### config.mk
export PLATFORM = asap7
export DESIGN_NAME = ifetch_ctrl
export DESIGN_NICKNAME = d
export VERILOG_FILES = /design/src/rtl/ifetch_ctrl.sv
export SDC_FILE = /design/constraint.sdc
export NUM_CORES = 1
export LEC_CHECK = 0
export BUFFER_PORTS_ARGS = -buffer_cell BUFx2_ASAP7_75t_R
export CAP_MARGIN = 20
export CORE_MARGIN = 1
export CORE_UTILIZATION = 49
export CORNER = WC
export DETAILED_ROUTE_END_ITERATION = 10
export PLACE_DENSITY = 0.75
export SYNTH_ARGS = -nofsm -noshare
export SYNTH_HDL_FRONTEND = slang
export SYNTH_SLANG_ARGS = --single-unit
### constraint.sdc
# times in ps, capacitances in fF
create_clock -name clk -period 1060 [get_ports clk]
set_clock_uncertainty 20 [all_clocks]
set_input_delay 106 -clock clk [delete_from_list [all_inputs] [get_ports clk]]
set_output_delay 106 -clock clk [all_outputs]
set_load 2 [all_outputs]
### src/rtl/ifetch_ctrl.sv
// ifetch_ctrl: fetch PC owner and prefetch FIFO of {pc, ins} with redirect flush
module ifetch_ctrl #(
  parameter logic [31:0] RESET_PC = 32'h0000_0000,
  parameter int DEPTH = 2
) (
  input  logic        clk,
  input  logic        rst,
  input  logic        fetch_en,
  output logic [31:0] imem_addr,
  input  logic [31:0] imem_ins,
  input  logic        redirect_valid,
  input  logic [31:0] redirect_pc,
  output logic        out_valid,
  input  logic        out_ready,
  output logic [31:0] out_pc,
  output logic [31:0] out_ins,
  output logic        busy
);
  localparam int AW = $clog2(DEPTH);
  logic [31:0] fetch_pc;
  logic [31:0] pc_mem [DEPTH];
  logic [31:0] ins_mem [DEPTH];
  logic [AW-1:0] rd_ptr, wr_ptr;
  logic [AW:0] count;
  logic full, push, pop;
  // full blocks push even when popping, so out_ready never reaches imem_addr
  always_comb begin
    full = count == (AW+1)'(DEPTH);
    push = fetch_en & ~redirect_valid & ~full;
    pop = out_valid & out_ready & ~redirect_valid;
    imem_addr = fetch_pc;
    out_valid = count != 0;
    out_pc = pc_mem[rd_ptr];
    out_ins = ins_mem[rd_ptr];
    busy = out_valid | (fetch_en & ~full);
  end
  always_ff @(posedge clk) begin
    if (rst) begin
      fetch_pc <= RESET_PC;
      rd_ptr <= '0;
      wr_ptr <= '0;
      count <= '0;
      for (int i = 0; i < DEPTH; i++) begin
        pc_mem[i] <= '0;
        ins_mem[i] <= '0;
      end
    end else if (redirect_valid) begin
      fetch_pc <= {redirect_pc[31:2], 2'b00};
      rd_ptr <= '0;
      wr_ptr <= '0;
      count <= '0;
    end else begin
      if (push) begin
        pc_mem[wr_ptr] <= fetch_pc;
        ins_mem[wr_ptr] <= imem_ins;
        wr_ptr <= wr_ptr + 1'b1;
        fetch_pc <= fetch_pc + 32'd4;
      end
      if (pop) rd_ptr <= rd_ptr + 1'b1;
      if (push & ~pop) count <= count + 1'b1;
      else if (pop & ~push) count <= count - 1'b1;
    end
  end
endmodule

==> impl_metrics.env, run 1 <==
export IMPL_status="finished clean"
export IMPL_timing_final_crit_share_pct=67.8
export IMPL_ys_warn_count=1
export IMPL_slew_violations=0
export IMPL_synth_top_area_share_pct=40.1
export IMPL_cts_setup_buffers=0
export IMPL_grt_pass1_vias=7548
export IMPL_cp_data_required_time_ps=934
export IMPL_areaGrowthSynthToFinish_pct=12.2
export IMPL_critPathArrivalTime_ps=593
export IMPL_drtIter0Drc=196
export IMPL_routed_wl_mm=2.41
export IMPL_start_util_pct=49.9
export IMPL_hold_violations=0
export IMPL_drive_gt1_share_pct=37.1
export IMPL_fin_area_um2=130
export IMPL_netlist_instances=943
export IMPL_rows=56
export IMPL_path_clk_slew_ps=24
export IMPL_hp_start="redirect_pc[22]"
export IMPL_cts_tree="done"
export IMPL_die_y_um=17.4
export IMPL_path_class="flop to primary output"
export IMPL_cp_cell_sequence="BUFx6f -> NAND2x1 -> OA21x2 -> BUFx2"
export IMPL_first_pass_iters=4
export IMPL_dp_hpwl_mm=1.59
export IMPL_worstMarginPinSlew_ps=259
export IMPL_wl_per_cell_um=2.09
export IMPL_vias_per_cell=7.14
export IMPL_cp_max_fo=82
export IMPL_overflow=0
export IMPL_vias=8236
export IMPL_synth_area_leaders="DFFHQNx1 40%, OA21x2 8.8%, BUFx2 8.0%"
export IMPL_postSynthAreaPerCell_um2=0.123
export IMPL_fin_nets=1100
export IMPL_ant_nets=0
export IMPL_drc=0
export IMPL_tns_ps=0
export IMPL_rsz0062_at_grt="no"
export IMPL_stdcell_count=1154
export IMPL_port_buffer_count=160
export IMPL_regArea_um2=46.4
export IMPL_multiInputGateArea_um2=52.9
export IMPL_critPathTopFamily="flip-flops"
export IMPL_cts_made_buffers=17
export IMPL_maxCapViolCount=0
export IMPL_gr_usage_all_layers_pct=9.64
export IMPL_place_congestion=0.525
export IMPL_startpoint_type="flop"
export IMPL_pin_count=167
export IMPL_period_minus_slack_ps=719
export IMPL_synth_cell_types=31
export IMPL_htree_levels=4
export IMPL_n_fill_cell=1192
export IMPL_setup_violations=0
export IMPL_post_dp_cell_area_um2=121
export IMPL_hp_class="input pin to flop"
export IMPL_p_leak_uw=1.75
export IMPL_post_synth_top_area_cell="DFFHQNx1"
export IMPL_syn_cell_area_um2=116
export IMPL_end_kind="primary output"
export IMPL_yosysSeqAreaShare_pct=40.1
export IMPL_power_uw=342
export IMPL_dp_cells=1090
export IMPL_crit_buf_inv=2
export IMPL_cp_slowest_cell="DFFHQNx3"
export IMPL_slowest_delay_ps=197
export IMPL_fmax_mhz=1390
export IMPL_core_area_um2=232
export IMPL_grt_pass1_wl_mm=3.75
export IMPL_die_x_um=17.4
export IMPL_root_buffer="BUFx4"
export IMPL_clockBufferDepth=2
export IMPL_ys_seq_elements=159
export IMPL_insertion_delay_ps=125
export IMPL_timing_rr_start="count[0]$_SDFFE_PP0P_"
export IMPL_grt_max_degree=83
export IMPL_relSlewSlack_pct=18.9
export IMPL_vdd_drop_max_v=0.000938
export IMPL_clock_sinks=159
export IMPL_diodes=0
export IMPL_dieArea_um2=302
export IMPL_power_density_nw_per_um2=2630
cells in the mapped netlist:
cell / n
BUFx4f: 1
AO21x1: 46
NOR3x1: 2
OA21x2: 100
AND3x1: 14
XNOR2x1: 5
OR3x1: 54
BUFx2: 127
OR2x2: 13
TIELOx1: 1
AND2x2: 18
BUFx3: 5
OR4x2: 5
NOR2x1: 17
XNOR2x2: 6
OR4x1: 13
OAI21x1: 35
DFFHQNx1: 159
OAI22x1: 30
NAND2x1: 76
OA211x2: 5
OR5x1: 7
AO221x1: 1
AOI221x1: 1
AND4x1: 2
AO22x1: 9
AO32x1: 48
OR5x2: 1
AOI21x1: 4
INVx1: 132
BUFx6f: 6
metrics by stage:
stage	util (%)	setup WS (ps)	hold WS, ps
2_1_floorplan	-	573	57.9
3_3_place_gp	52.2	245	60.9
3_5_place_dp	52.2	242	61.6
4_1_cts	56.0	358	1.46
5_1_grt	56.0	321	4.53
6_report	56.0	341	9.73
cell families (layout without fill, tap and decap cells):
group | Yosys count | after routing | share of synthesized area [%]
DFF | 159 | 159 | 40.1
AOI/OAI and AO/OA | 279 | 279 | 26.7
other | 1 | 4 | 0.0378
buffers and inverters | 271 | 367 | 14.2
and+or+nand+nor | 222 | 222 | 17.4
xor gates and xnor gates | 11 | 11 | 1.59
final timing paths:
path	depth (start not counted)	slack (ps)	to
worst max-delay path	4	341	out_ins[28]
worst min-delay path	3	10	imem_addr[22]$_SDFFE_PP0P_
worst max register to register	6	374	pc_mem[0][25]$_SDFFCE_PN0P_
worst min register to register	1	61	pc_mem[0][28]$_SDFFCE_PN0P_
flip-flops by register name, indices dropped and copies added (netlist names), named ones only:
name	cells
count	2
imem_addr	30
ins_mem	64
pc_mem	60
rd_ptr	1
wr_ptr	1
worst register-to-register path, delay by kind of cell, from the launching register on:
family                 cells  stage delay, ps
flip-flops                 1             103
buffers and inverters      2             170
AO/OA/AOI/OAI              2             121
AND/OR/NAND/NOR            2             242
timing repair:
item                      CTS  global route
hold endpoints to repair   61             2
resized for setup           0             0
hold buffers               33             1
layout by cell type (no fill, tap or decap), drive strengths merged:
master  count
BUF       228
DFFHQN    159
INV       139
OA21      100
NAND2      76
OR3        54
AO32       48
AO21       46
OAI21      35
OAI22      30
AND2       18
OR4        18
NOR2       17
AND3       14
OR2        13
XNOR2      11
AO22        9
OR5         8
OA211       5
AOI21       4
TIELO       4
NOR3        2
AND4        2
AO221       1
AOI221      1
power by group:
part	internal, µW	leakage, µW	switching (µW)
logic	19.8	1.21	19.0
clock network	93.2	0.132	55.4
registers	147	0.415	6.56
cell type report:
| type | instances | area share [%] |
|---|---|---|
| multi-input combinational | 512 | 40.7 |
| clock inverter | 7 | 0.505 |
| timing repair buffer | 205 | 11.6 |
| tie | 4 | 0.135 |
| clock buffer | 23 | 4.37 |
| inverter | 132 | 4.46 |
| tap | 112 | 2.51 |
| sequential | 159 | 35.7 |
metal layers:
metal	routed length, µm	part of all wire, %	GRT usage, %
M7	0	0	0
M6	0	0	0
M5	76	3.1	2.39
M4	254	11	3.06
M3	1160	48	19.8
M2	917	38	21.7
(Power assumes the default switching activity.)
==> run 2: changes to the inputs <==
--- a/config.mk
+++ b/config.mk
@@ -5,13 +5,14 @@
 export SDC_FILE = /design/constraint.sdc
 export NUM_CORES = 1
 export LEC_CHECK = 0
+export ABC_AREA = 1
 export BUFFER_PORTS_ARGS = -buffer_cell BUFx2_ASAP7_75t_R
 export CAP_MARGIN = 20
 export CORE_MARGIN = 1
 export CORE_UTILIZATION = 49
 export CORNER = WC
 export DETAILED_ROUTE_END_ITERATION = 10
-export PLACE_DENSITY = 0.75
+export PLACE_DENSITY = 0.78
 export SYNTH_ARGS = -nofsm -noshare
 export SYNTH_HDL_FRONTEND = slang
 export SYNTH_SLANG_ARGS = --single-unit
==> constraint.sdc (replaced) <==
# times in ps, capacitances in fF
create_clock -name clk -period 640 [get_ports clk]
set_clock_uncertainty 20 [all_clocks]
set_input_delay 64 -clock clk [delete_from_list [all_inputs] [get_ports clk]]
set_output_delay 64 -clock clk [all_outputs]
set_load 2 [all_outputs]
==> run 2 against run 1 <==
First-iteration DRC count fell by 52%. Via count rose by 2.1%. Register-to-register slack got worse by 260 ps. Utilization rose by 5.5 points. Power rose by 61%. Die area fell by 0.78%. Sequential power rose by 64%. Critical endpoint is now out_pc[18].
==> impl_metrics.env, run 2 <==
export IMPL_rows=56
export IMPL_netlist_instances=884
export IMPL_tns_ps=0
export IMPL_drive_gt1_share_pct=33.6
export IMPL_setup_violations=0
export IMPL_end_kind="primary output"
export IMPL_slew_violations=0
export IMPL_wl_per_cell_um=1.93
export IMPL_hp_class="input pin to flop"
export IMPL_overflow=0
export IMPL_postSynthAreaPerCell_um2=0.130
export IMPL_post_synth_top_area_cell="DFFHQNx1"
export IMPL_cts_made_buffers=17
export IMPL_cp_slowest_cell="DFFHQNx3"
export IMPL_synth_top_area_share_pct=40.4
export IMPL_synth_cell_types=25
export IMPL_post_route_util_pct=61.5
export IMPL_ys_warn_count=1
export IMPL_synthFlopType="DFFHQNx1"
export IMPL_place_congestion=0.554
export IMPL_grt_pass1_vias=8055
export IMPL_cp_data_required_time_ps=556
export IMPL_fin_nets=1207
export IMPL_stdcell_count=1263
export IMPL_reg2reg_setup_slack_ps=114
export IMPL_async_flop_share_pct=0
export IMPL_synth_most_common_cell="DFFHQNx1"
export IMPL_yosysSeqAreaShare_pct=40.4
export IMPL_routed_wl_mm=2.43
export IMPL_critPathArrivalTime_ps=496
export IMPL_fmax_mhz=1720
export IMPL_cp_cell_sequence="BUFx2 -> NOR2x1 -> AO21x1 -> BUFx2"
export IMPL_grt_max_degree=63
export IMPL_port_buffer_count=160
export IMPL_cp_endpoint="out_pc[18]"
export IMPL_maxCapViolCount=0
export IMPL_die_y_um=17.3
export IMPL_worstMarginPinSlew_ps=261
export IMPL_root_buffer="BUFx4"
export IMPL_path_class="flop to primary output"
export IMPL_hold_violations=0
export IMPL_drc=0
export IMPL_period_minus_slack_ps=580
export IMPL_timing_rr_end="ins_mem[1][6]$_SDFFCE_PN0P_"
export IMPL_vias=8409
export IMPL_timing_rr_start="count[0]$_SDFFE_PP0P_"
export IMPL_cts_resized=0
export IMPL_power_density_nw_per_um2=3880
export IMPL_dp_cells=1096
export IMPL_die_x_um=17.3
export IMPL_grt_pass1_wl_mm=3.93
export IMPL_pin_count=167
export IMPL_synth_area_leaders="DFFHQNx1 40%, OAI22x1 16%, NOR2x1 8.8%"
export IMPL_rsz0062_at_grt="no"
export IMPL_cts_tree="done"
export IMPL_core_area_um2=230
export IMPL_path_clk_slew_ps=27
export IMPL_power_uw=550
export IMPL_areaGrowthSynthToFinish_pct=23.5
export IMPL_critPathMostFrequentCell="BUFx2"
export IMPL_worst_r2r_cell_count=6
export IMPL_layout_commonest_cell="BUFx2"
export IMPL_vias_per_cell=6.66
export IMPL_diodes=0
export IMPL_p_leak_uw=1.73
export IMPL_drtIter0Drc=95
export IMPL_slowest_delay_ps=157
export IMPL_relSlewSlack_pct=18.4
export IMPL_gr_usage_all_layers_pct=9.99
export IMPL_startpoint_type="flop"
export IMPL_ys_top_cells_by_count="159 x DFFHQNx1, 145 x INVx1, 124 x OAI22x1"
export IMPL_insertion_delay_ps=125
export IMPL_clockBufferDepth=2
export IMPL_start_util_pct=49.8
export IMPL_clock_sinks=159
export IMPL_ant_nets=0
export IMPL_first_pass_iters=3
export IMPL_cp_max_fo=24
export IMPL_regMostFlops="ins_mem"
export IMPL_htree_levels=4
export IMPL_dp_hpwl_mm=1.64
export IMPL_ys_seq_elements=159
export IMPL_syn_cell_area_um2=115
export IMPL_largest_reg_flops=64
export IMPL_vdd_drop_max_v=0.00148
export IMPL_timing_final_crit_share_pct=90.6
export IMPL_status="finished clean"
export IMPL_dieArea_um2=299
export IMPL_final_cell_mix="304 x BUFx2, 158 x DFFHQNx1, 145 x INVx1, 124 x OAI22x1, 116 x NOR2x1"
[run 2: changes by cell type in the layout (fill, tap and decap cells not counted), sizes merged, moves of 30 or more]
cell   before  now
BUF       228  334
AO32       48    0
OA21      100   17
NOR2       17  116
OR3        54    5
AOI21       4   34
OAI22      30  124
[run 2: kinds of logic (layout without fill, tap and decap cells)]
kind of cell	count (synthesis)	in the layout	synth area share, %
simple gates	208	208	16.7
xor+xnor	8	8	1.12
buf+inv	228	492	11.3
flops	159	159	40.4
other cells	1	4	0.0381
compound gates	280	280	30.4
[run 2: worst max-delay path: cells and delay by family (launching register included)]
| family | cells | cell delay (ps) |
|---|---|---|
| AOI/OAI and AO/OA | 1 | 39 |
| buffers and inverters | 2 | 136 |
| and+or+nand+nor | 1 | 33 |
| DFF | 1 | 157 |
[run 2: worst min path at each step]
stage | slack [ps] | from | depth (start not counted) | end
6_report | 4 | redirect_pc[25] | 5 | imem_addr[25]$_SDFFE_PP0P_
5_1_grt | 0.1 | redirect_pc[25] | 5 | imem_addr[25]$_SDFFE_PP0P_
4_1_cts | 0.04 | imem_ins[24] | 5 | ins_mem[1][24]$_SDFFCE_PN0P_
2_1_floorplan | 54 | redirect_pc[8] | 2 | imem_addr[8]$_SDFFE_PP0P_
3_3_place_gp | 57 | ins_mem[0][29]$_SDFFCE_PN0P_ | 1 | ins_mem[0][29]$_SDFFCE_PN0P_
3_5_place_dp | 57 | ins_mem[0][4]$_SDFFCE_PN0P_ | 1 | ins_mem[0][4]$_SDFFCE_PN0P_
[run 2: through the flow]
stage	hold WS, ps	instance area [µm²]	setup slack (ps)
after floorplan	53.9	115	199
after global placement	57.1	125	114
after detailed placement	57.3	125	114
after CTS	0.0389	141	59.5
after global routing	0.104	142	39.0
final	3.76	142	59.9
[run 2: layout make-up]
class	instances	area [µm²]
Inverter	146	6.40
Multi-Input combinational cell	496	55.3
Tie cell	4	0.175
Clock inverter	12	2.39
Tap cell	112	3.27
Clock buffer	20	4.21
Fill cell	1163	88.6
Sequential cell	159	46.4
Timing Repair Buffer	314	23.5
[run 2: what timing repair did]
| item | 4_1_cts | 5_1_grt |
|---|---|---|
| setup buffers | 0 | 0 |
| hold buffers | 129 | 6 |
| endpoints found under the hold margin | 97 | 7 |
[run 2: where the power goes]
| part | internal, µW | total (µW) | leakage, µW | switching [µW] |
|---|---|---|---|---|
| Clock | 120 | 222 | 0.112 | 102 |
| Combinational | 33.9 | 74.4 | 1.20 | 39.3 |
| Sequential | 242 | 253 | 0.414 | 10.8 |
[run 2: per-layer routing]
| metal | global-route usage, % | wire, µm |
|---|---|---|
| M7 | 0 | 0 |
| M6 | 0 | 0 |
| M5 | 2.10 | 61 |
| M4 | 2.75 | 222 |
| M3 | 20.0 | 1180 |
| M2 | 23.8 | 974 |
==> run 3: changes to the inputs <==
--- a/config.mk
+++ b/config.mk
@@ -8,11 +8,14 @@
 export ABC_AREA = 1
 export BUFFER_PORTS_ARGS = -buffer_cell BUFx2_ASAP7_75t_R
 export CAP_MARGIN = 20
+export CELL_PAD_IN_SITES_DETAIL_PLACEMENT = 1
+export CELL_PAD_IN_SITES_GLOBAL_PLACEMENT = 2
 export CORE_MARGIN = 1
-export CORE_UTILIZATION = 49
+export CORE_UTILIZATION = 33
 export CORNER = WC
 export DETAILED_ROUTE_END_ITERATION = 10
-export PLACE_DENSITY = 0.78
+export PLACE_DENSITY = 0.8
+export RECOVER_POWER = 50
 export SYNTH_ARGS = -nofsm -noshare
 export SYNTH_HDL_FRONTEND = slang
 export SYNTH_SLANG_ARGS = --single-unit
==> run 3 against run 2 <==
The run now ends with max-slew violations unresolved. Setup slack worse by 8.4 ps. Flip-flop and latch count stayed put. Register-to-register slack worse by 46 ps. Final cell count is 2.3% higher. Count of clock-buffer cells in the layout is 3 higher. Power hardly changed. Critical path depth stayed put. Highest routed layer is now M6.
==> impl_metrics.env, run 3 (same netlist as run 2, synthesis figures left out) <==
export IMPL_clkPwrFrac_pct=40.3
export IMPL_insertion_delay_ps=126
export IMPL_path_class="flop to primary output"
export IMPL_whs_ps=5.91
export IMPL_overflow=0
export IMPL_drive_gt1_share_pct=33.8
export IMPL_layout_commonest_cell="BUFx2"
export IMPL_violations="max-slew violations"
export IMPL_clockBufferDepth=2
export IMPL_pin_count=167
export IMPL_p_int_uw=407
export IMPL_worst_r2r_cell_count=7
export IMPL_setup_violations=0
export IMPL_dp_hpwl_mm=1.77
export IMPL_hp_class="input pin to flop"
export IMPL_core_area_um2=341
export IMPL_cts_made_buffers=17
export IMPL_cts_tree="done"
export IMPL_routed_wl_mm=2.63
export IMPL_fin_nets=1212
export IMPL_grt_pass1_wl_mm=4.16
export IMPL_netSwitchingFraction_pct=25.7
export IMPL_vdd_drop_max_v=0.00164
export IMPL_rows=68
export IMPL_cp_max_fo=46
export IMPL_drtIter0Drc=137
export IMPL_grt_pass1_vias=8315
export IMPL_start_util_pct=33.6
export IMPL_startpoint_type="flop"
export IMPL_timing_rr_end="ins_mem[1][6]$_SDFFCE_PN0P_"
export IMPL_diodes=0
export IMPL_vias_per_cell=6.43
export IMPL_hold_violations=0
export IMPL_final_cell_mix="314 x BUFx2, 158 x DFFHQNx1, 146 x INVx1, 124 x OAI22x1, 116 x NOR2x1"
export IMPL_timing_rr_start="count[0]$_SDFFE_PP0P_"
export IMPL_post_route_util_pct=41.5
export IMPL_dieArea_um2=426
export IMPL_timing_final_crit_share_pct=92.0
export IMPL_wl_m4_um=199
export IMPL_cts_resized=0
export IMPL_path_clk_slew_ps=25
export IMPL_vias=8313
export IMPL_critPathArrivalTime_ps=504
export IMPL_largest_reg_flops=64
export IMPL_worstMarginPinSlew_ps=372
export IMPL_switchingPower_uw=142
export IMPL_die_x_um=20.6
export IMPL_root_buffer="BUFx4"
export IMPL_place_congestion=0.552
export IMPL_power_uw=550
export IMPL_hp_start="imem_ins[15]"
export IMPL_htree_levels=4
export IMPL_areaGrowthSynthToFinish_pct=23.3
export IMPL_gr_usage_all_layers_pct=7.55
export IMPL_ant_nets=0
export IMPL_port_buffer_count=160
export IMPL_rsz0062_at_grt="no"
export IMPL_tns_ps=0
export IMPL_grt_max_degree=63
export IMPL_cp_data_required_time_ps=556
export IMPL_power_density_nw_per_um2=3890
export IMPL_status="finished, violations left"
export IMPL_place_ws_ps=139
export IMPL_p_seq_share_pct=46.2
export IMPL_reg2reg_setup_slack_ps=69
export IMPL_finalWorstSetupSlack_ps=51.5
export IMPL_clock_sinks=159
export IMPL_maxCapViolCount=0
export IMPL_pwr_share_comb_pct=13.5
export IMPL_period_minus_slack_ps=588
export IMPL_min_to="ins_mem[0][15]$_SDFFCE_PN0P_"
export IMPL_drc=0
export IMPL_wl_per_cell_um=2.04
export IMPL_first_pass_iters=3
export IMPL_end_kind="primary output"
export IMPL_slew_violations=63
export IMPL_p_leak_uw=1.73
export IMPL_die_y_um=20.6
export IMPL_n_fill_cell=2179
export IMPL_holdPathStages=5
export IMPL_fmax_mhz=1700
export IMPL_relSlewSlack_pct=-16.4
export IMPL_m3_wirelength_mm=1.24
export IMPL_top_layer_used="M6"
export IMPL_regMostFlops="ins_mem"
export IMPL_wirelength_m2_mm=1.12
[run 3: repair_timing]
item,CTS,global route
setup buffers,0,0
hold buffers,146,2
hold endpoints to repair,99,2
[run 3: worst max-delay path by stage]
stage / start / end / slack (ps)
2_1_floorplan: count[0]$_SDFFE_PP0P_ / ins_mem[0][0]$_SDFFCE_PN0P_ / 199
4_1_cts: flop / out_ins[1] / 52
6_report: flop / out_ins[9] / 52
3_5_place_dp: imem_addr[2]$_SDFFE_PP0P_ / imem_addr[18]$_SDFFE_PP0P_ / 139
3_3_place_gp: count[0]$_SDFFE_PP0P_ / ins_mem[0][8]$_SDFFCE_PN0P_ / 140
5_1_grt: flop / out_ins[9] / 26
[run 3: area by class of cell]
| cell class | count | area (µm²) | area share [%] |
|---|---|---|---|
| multi-input cells | 496 | 55.3 | 39.1 |
| flip-flops and latches | 159 | 46.4 | 32.8 |
| repair buffers | 319 | 23.6 | 16.7 |
| inverters | 146 | 6.39 | 4.51 |
| clock buffers | 23 | 4.84 | 3.42 |
| well taps | 136 | 3.97 | 2.80 |
| clock inverters | 9 | 0.802 | 0.567 |
| tie cells | 4 | 0.175 | 0.124 |
[run 3: worst max-delay path: stages, from the launching register on]
cell	delay, ps
DFFHQNx3	143
BUFx5	107
NOR2x1	38
AO21x1	40
BUFx2	35
[run 3: metrics by stage]
stage               instances  area, µm²
floorplan                 887        115
global placement         1112        125
detailed placement       1112        125
global route             1292        141
finish                   1292        141
CTS                      1290        141
[run 3: power groups by stage]
stage	registers, µW	clock network, µW	logic [µW]
detailed placement	262	0	62.7
global route	255	233	78.6
floorplan	255	0	53.3
finish	254	222	74.3
global placement	262	0	62.5
CTS	254	226	74.8
[run 3: per-layer routing]
| metal | GRT usage, % | vias up |
|---|---|---|
| M7 | 0 | - |
| M6 | 0 | 0 |
| M5 | 1.76 | 2 |
| M4 | 2.97 | 85 |
| M3 | 14.9 | 323 |
| M2 | 17.2 | 4506 |
| M1 | - | 3397 |
